### src/rtl/binary_adder_pkg.sv
// Shared constants and result type for the binary_adder slice.
// The optional signed-overflow output of binary_adder is enabled by
// defining BINARY_ADDER_OVF_EN.
package binary_adder_pkg;

    // Default operand/sum width of binary_adder.
    localparam int unsigned BA_WIDTH = 4;

    // Widest operand width binary_adder supports.
    localparam int unsigned BA_MAX_WIDTH = 32;

    // One addition result. The sum field holds the widest supported width,
    // so narrower sums sit in the low bits with the upper bits at zero.
    typedef struct packed {
        logic [BA_MAX_WIDTH-1:0] sum;
        logic                    carry;
        logic                    ovf;
    } ba_result_t;

endpackage : binary_adder_pkg

### src/rtl/binary_adder_full_adder.sv
// Single-bit full adder: one stage of the binary_adder ripple chain.
// Purely combinational. binary_adder instantiates it whether or not
// BINARY_ADDER_OVF_EN is defined.
module full_adder (
    output logic s,
    output logic c_out,
    input  logic a,
    input  logic b,
    input  logic c_in
);

    // Sum bit and carry to the next stage.
    always_comb begin
        s     = a ^ b ^ c_in;
        c_out = (a & b) | (c_in & (a ^ b));
    end

endmodule : full_adder

### src/rtl/binary_adder.sv
// Registered ripple-carry adder: {c_out, s} = a + b + c_in, one cycle latency.
// Operands are sampled only on cycles where in_valid is high. The results
// hold their value while in_valid is low.
// Defining BINARY_ADDER_OVF_EN adds the registered signed-overflow output ovf.
module binary_adder
    import binary_adder_pkg::*;
#(
    parameter int unsigned WIDTH = BA_WIDTH
) (
    input  logic             clk,
    input  logic             rst_n,
    output logic [WIDTH-1:0] s,
    output logic             c_out,
`ifdef BINARY_ADDER_OVF_EN
    output logic             ovf,
`endif
    input  logic [WIDTH-1:0] a,
    input  logic [WIDTH-1:0] b,
    input  logic             c_in,
    input  logic             in_valid,
    output logic             out_valid
);

    // carry[i] enters stage i; carry[WIDTH] is the carry out of the MSB.
    logic [WIDTH:0]   carry;
    logic [WIDTH-1:0] sum;

    assign carry[0] = c_in;

    for (genvar i = 0; i < WIDTH; i++) begin : g_stage
        full_adder u_fa (
            .s     (sum[i]),
            .c_out (carry[i+1]),
            .a     (a[i]),
            .b     (b[i]),
            .c_in  (carry[i])
        );
    end

    // Capture sum and carry only on valid cycles; otherwise hold the last result.
    always_ff @(posedge clk or negedge rst_n) begin
        if (!rst_n) begin
            s     <= '0;
            c_out <= 1'b0;
        end else if (in_valid) begin
            s     <= sum;
            c_out <= carry[WIDTH];
        end
    end

    // out_valid follows in_valid one cycle later. Reset drops any pending result.
    always_ff @(posedge clk or negedge rst_n) begin
        if (!rst_n) begin
            out_valid <= 1'b0;
        end else begin
            out_valid <= in_valid;
        end
    end

`ifdef BINARY_ADDER_OVF_EN
    // Signed overflow: the carry into the MSB differs from the carry out of it.
    always_ff @(posedge clk or negedge rst_n) begin
        if (!rst_n) begin
            ovf <= 1'b0;
        end else if (in_valid) begin
            ovf <= carry[WIDTH-1] ^ carry[WIDTH];
        end
    end
`endif

endmodule : binary_adder

### config.mk
export PLATFORM = ihp-sg13g2
export DESIGN_NAME = binary_adder
export DESIGN_NICKNAME = d
export VERILOG_FILES = /design/src/rtl/binary_adder_pkg.sv /design/src/rtl/binary_adder_full_adder.sv /design/src/rtl/binary_adder.sv
export SDC_FILE = /design/constraint.sdc
export NUM_CORES = 1
export LEC_CHECK = 0
export BUFFER_PORTS_ARGS = -buffer_cell sg13g2_buf_4
export CORE_AREA = 20 20 83 86
export DETAILED_ROUTE_END_ITERATION = 8
export DIE_AREA = 0 0 103 106
export HOLD_SLACK_MARGIN = 0.08
export PLACE_DENSITY = 0.44
export SLEW_MARGIN = 20
export SYNTH_ARGS = -nofsm -noshare
export SYNTH_HDL_FRONTEND = slang
export SYNTH_HIERARCHICAL = 1
export SYNTH_SLANG_ARGS = --single-unit
### constraint.sdc
create_clock -name clk -period 1.2 [get_ports clk]
set_input_delay 0.24 -clock clk [delete_from_list [all_inputs] [get_ports clk]]
set_output_delay 0.24 -clock clk [all_outputs]
set_load 0.005 [all_outputs]
=== After elaboration in Yosys (flattened, before gate mapping) ===
Index checks and enable logic that the tools add are counted.

* Register bits after elaboration: 6

* Bitwise operators: 20

{| class="wikitable"
|+ Operator list
! cell !! number
|-
| AND 1 bit || 8
|-
| XOR 1 bit || 8
|-
| bitwise OR 1 bit || 4
|}

=== Longest topological paths before layout ===
Gate-level depths: netlist (run 1).

* Depth after elaboration: 9
* Mapped depth: 9
* Gate-level depth less buffers: 9

=== By module ===
The synthesis (run 1) kept the hierarchy.

{| class="wikitable"
|+ Modules (own cells, without submodules)
! module !! times used !! cells an instance !! area each (um^2) !! seq. area each (um^2)
|-
| binary_adder || 1 || 11 || 384.7 || 293.9
|-
| full_adder || 4 || 5 || 52.6 || 0.0
|}

=== Worst setup path after synthesis (run 1) ===
Ideal clock, no wire load.

* Path type: input to register
* Start point: in c_in
* End point: reg s[3]
* Data arrival time: 1.084 ns
* Required time: 1.082 ns
* Path slack: -0.002 ns
* Stages: 9
* Path through: a21oi_1 > nor2_1 > a21oi_1 > nor2_1 > a21oi_1 > nor2_1 > xnor2_1 > xnor2_1 > mux2_1

* Word-level cells in the longest chain between the ends: 7

{| class="wikitable"
|+ RTL lines
! what !! RTL line !! source
|-
| from (decl) || binary_adder.sv:19 || <nowiki>input logic c_in,</nowiki>
|-
| AND 1 bit || binary_adder_full_adder.sv:15 || <nowiki>c_out = (a & b) | (c_in & (a ^ b));</nowiki>
|-
| bitwise OR 1 bit || binary_adder_full_adder.sv:15 ||
|-
| via carry[1] || binary_adder.sv:25 || <nowiki>logic [WIDTH:0] carry;</nowiki>
|-
| AND 1 bit || binary_adder_full_adder.sv:15 ||
|-
| bitwise OR 1 bit || binary_adder_full_adder.sv:15 ||
|-
| via carry[2] || binary_adder.sv:25 ||
|-
| AND 1 bit || binary_adder_full_adder.sv:15 ||
|-
| bitwise OR 1 bit || binary_adder_full_adder.sv:15 ||
|-
| via carry[3] || binary_adder.sv:25 ||
|-
| XOR 1 bit || binary_adder_full_adder.sv:14 || <nowiki>s = a ^ b ^ c_in;</nowiki>
|-
| via sum[3] || binary_adder.sv:26 || <nowiki>logic [WIDTH-1:0] sum;</nowiki>
|-
| to (signal assigned) || binary_adder.sv:46 || <nowiki>s <= sum;</nowiki>
|-
| to (decl) || binary_adder.sv:12 || <nowiki>output logic [WIDTH-1:0] s,</nowiki>
|}

The timed path passes the listed nets, and every way through them passes these cells.
A chain may end at the register's enable or synchronous reset.

=== Final worst setup path (run 1) ===
Same ends and word-level chain as after synthesis.

==> results of run 1 <==
-- cell usage in the layout, fill, tap and decap left out --
master,netlist,layout
a21oi_1,4,4
buf_1,0,5
buf_2,0,3
buf_4,0,17
dfrbpq_1,6,6
mux2_1,5,5
nor2_1,8,6
nor2_2,0,2
xnor2_1,8,8
-- sequential cells by signal (all words and copies together) (netlist names) --
signal / cells
c_out: 1
out_valid: 1
s: 4
-- cells by family (layout without fill, tap and decap cells) --
kind of cell	count (synthesis)	count (layout)	share of synthesized area, %
buffers and inverters	0	25	0
xor gates and xnor gates	8	8	19.51
AOI/OAI and AO/OA	4	4	6.098
and+or+nand+nor	8	8	9.756
DFF	6	6	49.39
muxes	5	5	15.24
-- per-layer routing --
layer | routed length (um) | track usage (%)
Metal2 | 767 | 5.195
Metal3 | 438 | 2.666
Metal4 | 0 | 0
Metal5 | 0 | 0
-- area by class of cell --
type	count	area share (%)
sequential	6	32.21
multi-input combinational	25	33.80
timing repair buffer	22	31.01
clock buffer	3	2.982
-- critical path, stage by stage --
cell and delay, ns:
buf_4 0.07, a21oi_1 0.07, nor2_2 0.08, a21oi_1 0.07
nor2_1 0.10, a21oi_1 0.10, nor2_2 0.07, xnor2_1 0.10
xnor2_1 0.10, mux2_1 0.10
-- through the flow --
step | cells | util [%] | instance area [sq um] | hold slack [ns] | worst slack [ns]
3_5_place_dp | 53 | 23.37 | 881.8 | 0.3161 | -0.09321
3_3_place_gp | 53 | 23.37 | 881.8 | 0.3128 | -0.06912
4_1_cts | 56 | 24.09 | 909.0 | 0.2116 | 0.06111
2_1_floorplan | 31 | - | 598.8 | 0.2722 | 0.03418
6_report | 56 | 24.18 | 912.6 | 0.2107 | 0.1155
5_1_grt | 56 | 24.18 | 912.6 | 0.2008 | -0.002016
-- power by group --
group	total, uW	internal (uW)	switching [uW]
Sequential	325	313	12.3
Clock	92.0	49.0	42.8
Combinational	129	88.5	40.8
-- repair_timing --
action	in CTS	in global routing
resized for setup	0	1
setup endpoints to repair	0	2
endpoints found under the hold margin	0	0
-- path summary, 6_finish.rpt --
| kind | start | end |
|---|---|---|
| setup / recovery | c_in | s[3] |
| max in group asynchronous | rst_n | c_out |
| setup reg to reg | s[0] | s[0] |
| min in group asynchronous | rst_n | s[0] |
| hold reg to reg | s[3] | s[3] |
| hold / removal | in_valid | out_valid |
==> flow_summary.json, run 1 <==
{
  "status": "complete, no violations",
  "synth_seq_cells": 6,
  "fin_crit_ns": 1.084,
  "synthCells": 31,
  "grt_pass1_wl_um": 2030,
  "grt_overflow_total": 0,
  "fin_worst_skew_ns": 0,
  "setup_viol": 0,
  "synth_nets": 43,
  "wl_per_cell_um": 21.52,
  "cts_setup_buffers": 0,
  "cp_max_fo": 3,
  "syn_to_final_growth_pct": 53.35,
  "fmax_mhz": 922.1,
  "maxCapViolations": 0,
  "finalCritPeriodShare_pct": 90.37,
  "tap-cell-count": 0,
  "synth_area_leaders": "dfrbpq_1, xnor2_1, mux2_1, nor2_1, a21oi_1",
  "start_util_pct": 15.77,
  "p_leak_uw": 0.1829,
  "setup_tns_ns": 0,
  "antenna_found_initial": 0,
  "cp_data_required_time_ns": 1.23,
  "drtPass1Iterations": 2,
  "r2r_cells": 1,
  "peakVddDrop_v": 0.001896,
  "syn_avg_cell_area_sq_um": 19.20,
  "ys_warn_count": 7,
  "synth_top_flop_cell": "dfrbpq_1",
  "maxSlewHeadroom_pct": 95.69,
  "vias": 259,
  "die_w_um": 103,
  "hold_depth": 1,
  "worstPathArrival_ns": 1.11,
  "routabilityCongestion": 0.4776,
  "seq_area_frac_synth_pct": 49.39,
  "netlist_top_cells_count": "nor2_1, xnor2_1, dfrbpq_1",
  "detail-route-antenna-nets": 0,
  "cts.clk_slew.worst_paths_ns": 0.04,
  "dr.first_iter.drc_count": 2,
  "power_uw": 546.4,
  "io-pin-count": 18,
  "vias_per_cell": 4.625,
  "multi_input_area_sq_um": 308.4,
  "final_layout_size_suffix_gt1_share_pct": 39.29,
  "finalHoldViolCount": 0,
  "diodes": 0,
  "cp-end-kind": "register",
  "fillers": 271,
  "port_buffers": 17,
  "cts_hold_buf": 0,
  "drv_fanout": 0,
  "hp-class": "in2reg",
  "worst-r2r-setup-slack_ns": 0.80,
  "cts_tree": "done",
  "power.density_nw_per_um2": 598.7,
  "synth_largest_area_cell": "dfrbpq_1",
  "clkLatencyLatePin_ns": 0.14,
  "layout.area.seq_sq_um": 293.9,
  "start_kind": "primary input",
  "slew_viol_final": 0,
  "ctsLongestPathBuffers": 2,
  "rows": 16,
  "numCtsBuffers": 3,
  "synth_top_area_share_pct": 49.39,
  "clockRootBuffer": "buf_2",
  "setup.worst_path.class": "in2reg",
  "cts_sinks": 6,
  "core_area_sq_um": 3774,
  "drc": 0,
  "wirelength_um": 1205,
  "dp_hpwl_um": 1091,
  "grt_use_total_pct": 1.869,
  "die_h_um": 106,
  "grt_max_degree": 7,
  "tightest_slew_ns": 0.1080,
  "grt_pass1_vias": 318,
  "syn_area_sq_um": 595.1,
  "fin_nets": 70,
  "die_area_sq_um": 10920,
  "ys_types": 5,
  "ctsHtreeMaxLevel": 1
}
Power figures use the tool's default switching activity.
==> run 2, diff against run 1 <==
--- a/config.mk
+++ b/config.mk
@@ -5,12 +5,14 @@
 export SDC_FILE = /design/constraint.sdc
 export NUM_CORES = 1
 export LEC_CHECK = 0
+export ABC_AREA = 1
 export BUFFER_PORTS_ARGS = -buffer_cell sg13g2_buf_4
 export CORE_AREA = 20 20 83 86
 export DETAILED_ROUTE_END_ITERATION = 8
 export DIE_AREA = 0 0 103 106
+export GPL_TIMING_DRIVEN = 1
 export HOLD_SLACK_MARGIN = 0.08
-export PLACE_DENSITY = 0.44
+export PLACE_DENSITY = 0.5
 export SLEW_MARGIN = 20
 export SYNTH_ARGS = -nofsm -noshare
 export SYNTH_HDL_FRONTEND = slang
==> flow_summary.json, run 2 <==
{
  "cts_sinks": 6,
  "die_area_sq_um": 10920,
  "fin_cells": 97,
  "ys_warn_count": 7,
  "drc": 0,
  "ctsLongestPathBuffers": 2,
  "hp-class": "in2reg",
  "cts_hold_buf": 0,
  "synth_seq_cells": 6,
  "syn_to_final_growth_pct": 48.42,
  "grt_setup_unrepaired": "no",
  "drv_fanout": 0,
  "finalHoldViolCount": 0,
  "yosysMostFrequentCell": "nand2_1",
  "power.density_nw_per_um2": 448.7,
  "fmax_mhz": 958.6,
  "fin_ws_ns": 0.1568,
  "peakVddDrop_v": 0.001707,
  "sw_frac_of_total_pct": 21.05,
  "wirelength_um": 1479,
  "worstPathArrival_ns": 1.08,
  "maxCapViolations": 0,
  "setup_viol": 0,
  "antenna_found_initial": 0,
  "die_h_um": 106,
  "cp_data_required_time_ns": 1.23,
  "p_comb_share_pct": 25.1,
  "port_buffers": 17,
  "syn_area_sq_um": 805.6,
  "setup.worst_path.class": "in2reg",
  "hp-start": "in_valid",
  "netlist_top_cells_count": "nand2_1, nand2_2, inv_1",
  "maxSlewHeadroom_pct": 95.67,
  "drtPass1Iterations": 2,
  "cts.clk_slew.worst_paths_ns": 0.04,
  "cp-end-kind": "register",
  "top_register": "s",
  "fillers": 266,
  "final_common_cell": "nand2_2",
  "grt_pass1_wl_um": 2505,
  "grt_overflow_total": 0,
  "detail-route-antenna-nets": 0,
  "rows": 16,
  "holdPathEnd": "out_valid",
  "grt_use_total_pct": 2.158,
  "place_area_sq_um": 1118,
  "slew_viol_final": 0,
  "status": "complete, no violations",
  "ctsHtreeMaxLevel": 1,
  "synth_largest_area_cell": "dfrbpq_1",
  "numCtsBuffers": 3,
  "start_kind": "primary input",
  "whs_ns": 0.2136,
  "fin_nets": 111,
  "fin_worst_skew_ns": 0,
  "clockRootBuffer": "buf_2",
  "hold_depth": 1,
  "syn_avg_cell_area_sq_um": 12.21,
  "wl_per_cell_um": 15.25,
  "synth_area_leaders": "dfrbpq_1, nand2_2, nand2_1, inv_1, xnor2_1",
  "worst-r2r-setup-slack_ns": 0.80,
  "vias": 410,
  "place_ws_ns": -0.06539,
  "r2r_cells": 2,
  "clkLatencyLatePin_ns": 0.14,
  "synth_nets": 78,
  "core_area_sq_um": 3774,
  "reg_top3": "s: 4 flops, c_out: 1 flops, out_valid: 1 flops",
  "p_int_uw": 423.4,
  "seq_area_frac_synth_pct": 36.49,
  "final_layout_size_suffix_gt1_share_pct": 44.33,
  "tap-cell-count": 0,
  "largest_reg_flops": 4,
  "switchingPower_uw": 112.9,
  "p_leak_uw": 0.1668,
  "io-pin-count": 18,
  "fin_crit_ns": 1.043,
  "dp_cells": 92,
  "dp_hpwl_um": 1276,
  "r2r-start": "c_out",
  "cts_tree": "done",
  "tightest_slew_ns": 0.1085,
  "cp_max_fo": 3,
  "diodes": 0,
  "final_cell_mix": "nand2_2, nand2_1, buf_4",
  "finalCritPeriodShare_pct": 86.94,
  "synth_top_area_share_pct": 36.49,
  "layout.area.seq_sq_um": 293.9,
  "grt_pass1_vias": 454,
  "synthCells": 66,
  "dr.first_iter.drc_count": 6,
  "clkPwrFrac_pct": 17.8,
  "synth_top_flop_cell": "dfrbpq_1",
  "ys_types": 9,
  "final_area_sq_um": 1196,
  "vias_per_cell": 4.227,
  "multi_input_area_sq_um": 413.7,
  "routabilityCongestion": 0.5018,
  "die_w_um": 103,
  "p_seq_share_pct": 57.1,
  "start_util_pct": 21.35,
  "grt_max_degree": 8,
  "reg2reg_to": "c_out"
}
run 2: cell types whose count changed in the layout (fill, tap and decap cells not counted), sizes merged, moves of 5 or more:
cell,before,now
inv,0,17
nor2,8,0
nand2,0,31
mux2,5,0
buf,25,31
run 2: routing by layer:
layer / track usage [%] / share of wire (%) / wire [um]
Metal5: 0 / 0 / 0
Metal4: 0 / 0.20 / 3
Metal3: 3.621 / 45 / 663
Metal2: 5.241 / 55 / 813
run 2: logic make-up after synthesis:
logic type             Yosys count  synth area share, %
AO/OA/AOI/OAI                    4                4.505
XOR/XNOR                         4                7.207
buffers and inverters           17                13.06
flip-flops                       6                36.49
AND/OR/NAND/NOR                 35                38.74
run 2: worst max path at each step:
stage	startpoint	end
after floorplan	a[0]	c_out
after global placement	a[0]	c_out
after detailed placement	a[0]	c_out
after CTS	a[0]	c_out
after global routing	a[0]	c_out
final	a[0]	c_out
run 2: final cells by class:
| class | instances | share of cell area, % |
|---|---|---|
| Clock buffer | 3 | 2.276 |
| Inverter | 17 | 9.712 |
| Multi-Input combinational cell | 43 | 34.60 |
| Timing Repair Buffer | 28 | 28.83 |
| Sequential cell | 6 | 24.58 |
run 2: per-stage QoR:
| step | utilization, % | power [uW] | TNS [ns] |
|---|---|---|---|
| after global placement | 29.62 | 436.6 | -0.1123 |
| after floorplan | - | 363.8 | 0 |
| final | 31.68 | 536.5 | 0 |
| after CTS | 30.34 | 534.4 | 0 |
| after global routing | 31.68 | 573.5 | 0 |
| after detailed placement | 29.62 | 437.5 | -0.1211 |
run 2: power groups by stage:
stage / registers, uW / clock network [uW] / logic, uW
floorplan: 309 / 0 / 55.2
global placement: 310 / 0 / 127
detailed placement: 309 / 0 / 128
CTS: 307 / 99.1 / 129
global route: 308 / 114 / 152
finish: 306 / 95.4 / 135
run 2: what timing repair did:
action / in CTS / in global routing
setup buffers: 0 / 2
setup endpoints to repair: 0 / 2
resized for setup: 0 / 8
run 2: worst max-delay path: stages:
cell and delay, ns:
buf_8 0.05, inv_4 0.02, nand2_2 0.03, inv_2 0.02, o21ai_1 0.10, inv_1 0.06
o21ai_1 0.10, inv_1 0.06, o21ai_1 0.11, inv_1 0.07, o21ai_1 0.09, nand2_1 0.07
nand2_2 0.03
==> run 3, diff against run 2 <==
--- a/config.mk
+++ b/config.mk
@@ -6,12 +6,11 @@
 export NUM_CORES = 1
 export LEC_CHECK = 0
 export ABC_AREA = 1
-export BUFFER_PORTS_ARGS = -buffer_cell sg13g2_buf_4
+export BUFFER_PORTS_ARGS = -buffer_cell sg13g2_buf_2
 export CORE_AREA = 20 20 83 86
 export DETAILED_ROUTE_END_ITERATION = 8
 export DIE_AREA = 0 0 103 106
 export GPL_TIMING_DRIVEN = 1
-export HOLD_SLACK_MARGIN = 0.08
 export PLACE_DENSITY = 0.5
 export SLEW_MARGIN = 20
 export SYNTH_ARGS = -nofsm -noshare
==> flow_summary.json, run 3 (synthesis results as in run 2) <==
{
  "reg_top3": "s: 4 flops, c_out: 1 flops, out_valid: 1 flops",
  "io-pin-count": 18,
  "drv_fanout": 0,
  "clkLatencyLatePin_ns": 0.14,
  "die_w_um": 103,
  "wl_per_cell_um": 16.20,
  "route.metal3.wl_um": 654,
  "fin_cells": 93,
  "detail-route-antenna-nets": 0,
  "place_area_sq_um": 1003,
  "grt_use_total_pct": 2.148,
  "largest_reg_flops": 4,
  "cts_sinks": 6,
  "numCtsBuffers": 3,
  "grt_pass1_wl_um": 2548,
  "cp_max_fo": 3,
  "fillers": 277,
  "reg2reg_to": "s[0]",
  "power.density_nw_per_um2": 476.3,
  "final_area_sq_um": 1072,
  "hp-class": "in2reg",
  "wl_metal4_um": 0,
  "wirelength_um": 1507,
  "dp_cells": 89,
  "dp_hpwl_um": 1285,
  "grt_pass1_vias": 442,
  "grt_setup_unrepaired": "no",
  "cp-end-kind": "register",
  "layout.area.seq_sq_um": 293.9,
  "r2r-start": "s[0]",
  "fin_worst_skew_ns": 0,
  "fin_nets": 107,
  "startpoint": "b[0]",
  "rows": 16,
  "peakVddDrop_v": 0.001609,
  "finalHoldViolCount": 0,
  "worst-r2r-setup-slack_ns": 0.81,
  "slew_viol_final": 0,
  "setup_viol": 0,
  "tightest_slew_ns": 0.1099,
  "routabilityCongestion": 0.5017,
  "final_common_cell": "buf_2",
  "cts.clk_slew.worst_paths_ns": 0.04,
  "p_leak_uw": 0.1715,
  "maxCapViolations": 0,
  "fin_crit_ns": 1.071,
  "start_util_pct": 21.35,
  "power_uw": 510.7,
  "tap-cell-count": 0,
  "ctsHtreeMaxLevel": 1,
  "antenna_found_initial": 0,
  "maxSlewHeadroom_pct": 95.62,
  "port_buffers": 17,
  "drc": 0,
  "fmax_mhz": 933.5,
  "diodes": 0,
  "start_kind": "primary input",
  "top_register": "s",
  "cts_tree": "done",
  "final_cell_mix": "buf_2, nand2_1, nand2_2",
  "core_area_sq_um": 3774,
  "syn_to_final_growth_pct": 33.11,
  "worstPathArrival_ns": 1.10,
  "drtPass1Iterations": 4,
  "finalCritPeriodShare_pct": 89.27,
  "grt_overflow_total": 0,
  "r2r_cells": 2,
  "die_h_um": 106,
  "vias_per_cell": 4.409,
  "worst_setup_path_endpoint": "c_out",
  "setup_tns_ns": 0,
  "drt-metal2-wl_um": 853,
  "dr.first_iter.drc_count": 9,
  "cp_data_required_time_ns": 1.23,
  "die_area_sq_um": 10920,
  "multi_input_area_sq_um": 410.1,
  "status": "complete, no violations",
  "final_layout_size_suffix_gt1_share_pct": 44.09,
  "setup.worst_path.class": "in2reg",
  "grt_max_degree": 8,
  "clockRootBuffer": "buf_2",
  "vias": 410,
  "ctsLongestPathBuffers": 2
}
[run 3: report_power, final]
part,internal (uW),switching [uW]
clock,49.0,41.1
sequential,297,8.41
combinational,58.6,56.8
[run 3: final cells by class]
class | instances | area share (%)
multi-input combinational | 43 | 38.24
sequential | 6 | 27.41
timing repair buffer | 24 | 21.83
inverter | 17 | 9.983
clock buffer | 3 | 2.538
[run 3: worst max-delay path: stages]
cell	delay [ns]
buf_8	0.05
inv_2	0.02
nand2_2	0.03
inv_1	0.03
o21ai_1	0.11
inv_1	0.06
o21ai_1	0.11
inv_1	0.06
o21ai_1	0.11
inv_1	0.07
o21ai_1	0.10
nand2_1	0.07
nand2_2	0.04
[run 3: what timing repair did]
item                       in CTS  in global routing
setup buffers                   0                  1
setup endpoints to repair       0                  2
hold buffers                    0                  0
hold endpoints to repair        0                  0
gates resized for setup         0                  4
[run 3: per-layer routing]
layer	share of wire [%]	global-route usage (%)	vias up
Metal5	0	0	-
Metal4	0	0	0
Metal3	43	3.094	0
Metal2	57	5.931	160
Metal1	-	-	250
[run 3: how the worst min path moves through the flow]
stage / start / to / slack (ns) / cells after the start
2_1_floorplan: in_valid / out_valid / 0.27 / 0
3_3_place_gp: s[0] / s[0] / 0.28 / 2
3_5_place_dp: s[1] / s[1] / 0.28 / 2
4_1_cts: in_valid / out_valid / 0.25 / 1
5_1_grt: in_valid / out_valid / 0.26 / 1
6_report: in_valid / out_valid / 0.26 / 1
[run 3: stage by stage]
step	setup slack [ns]	utilization [%]	hold WS, ns
final	0.1287	28.41	0.2562
after global routing	0.003630	28.41	0.2562
after CTS	0.07522	27.31	0.2537
after detailed placement	-0.06905	26.59	0.2774
after global placement	-0.05869	26.59	0.2788
after floorplan	0.08370	-	0.2722
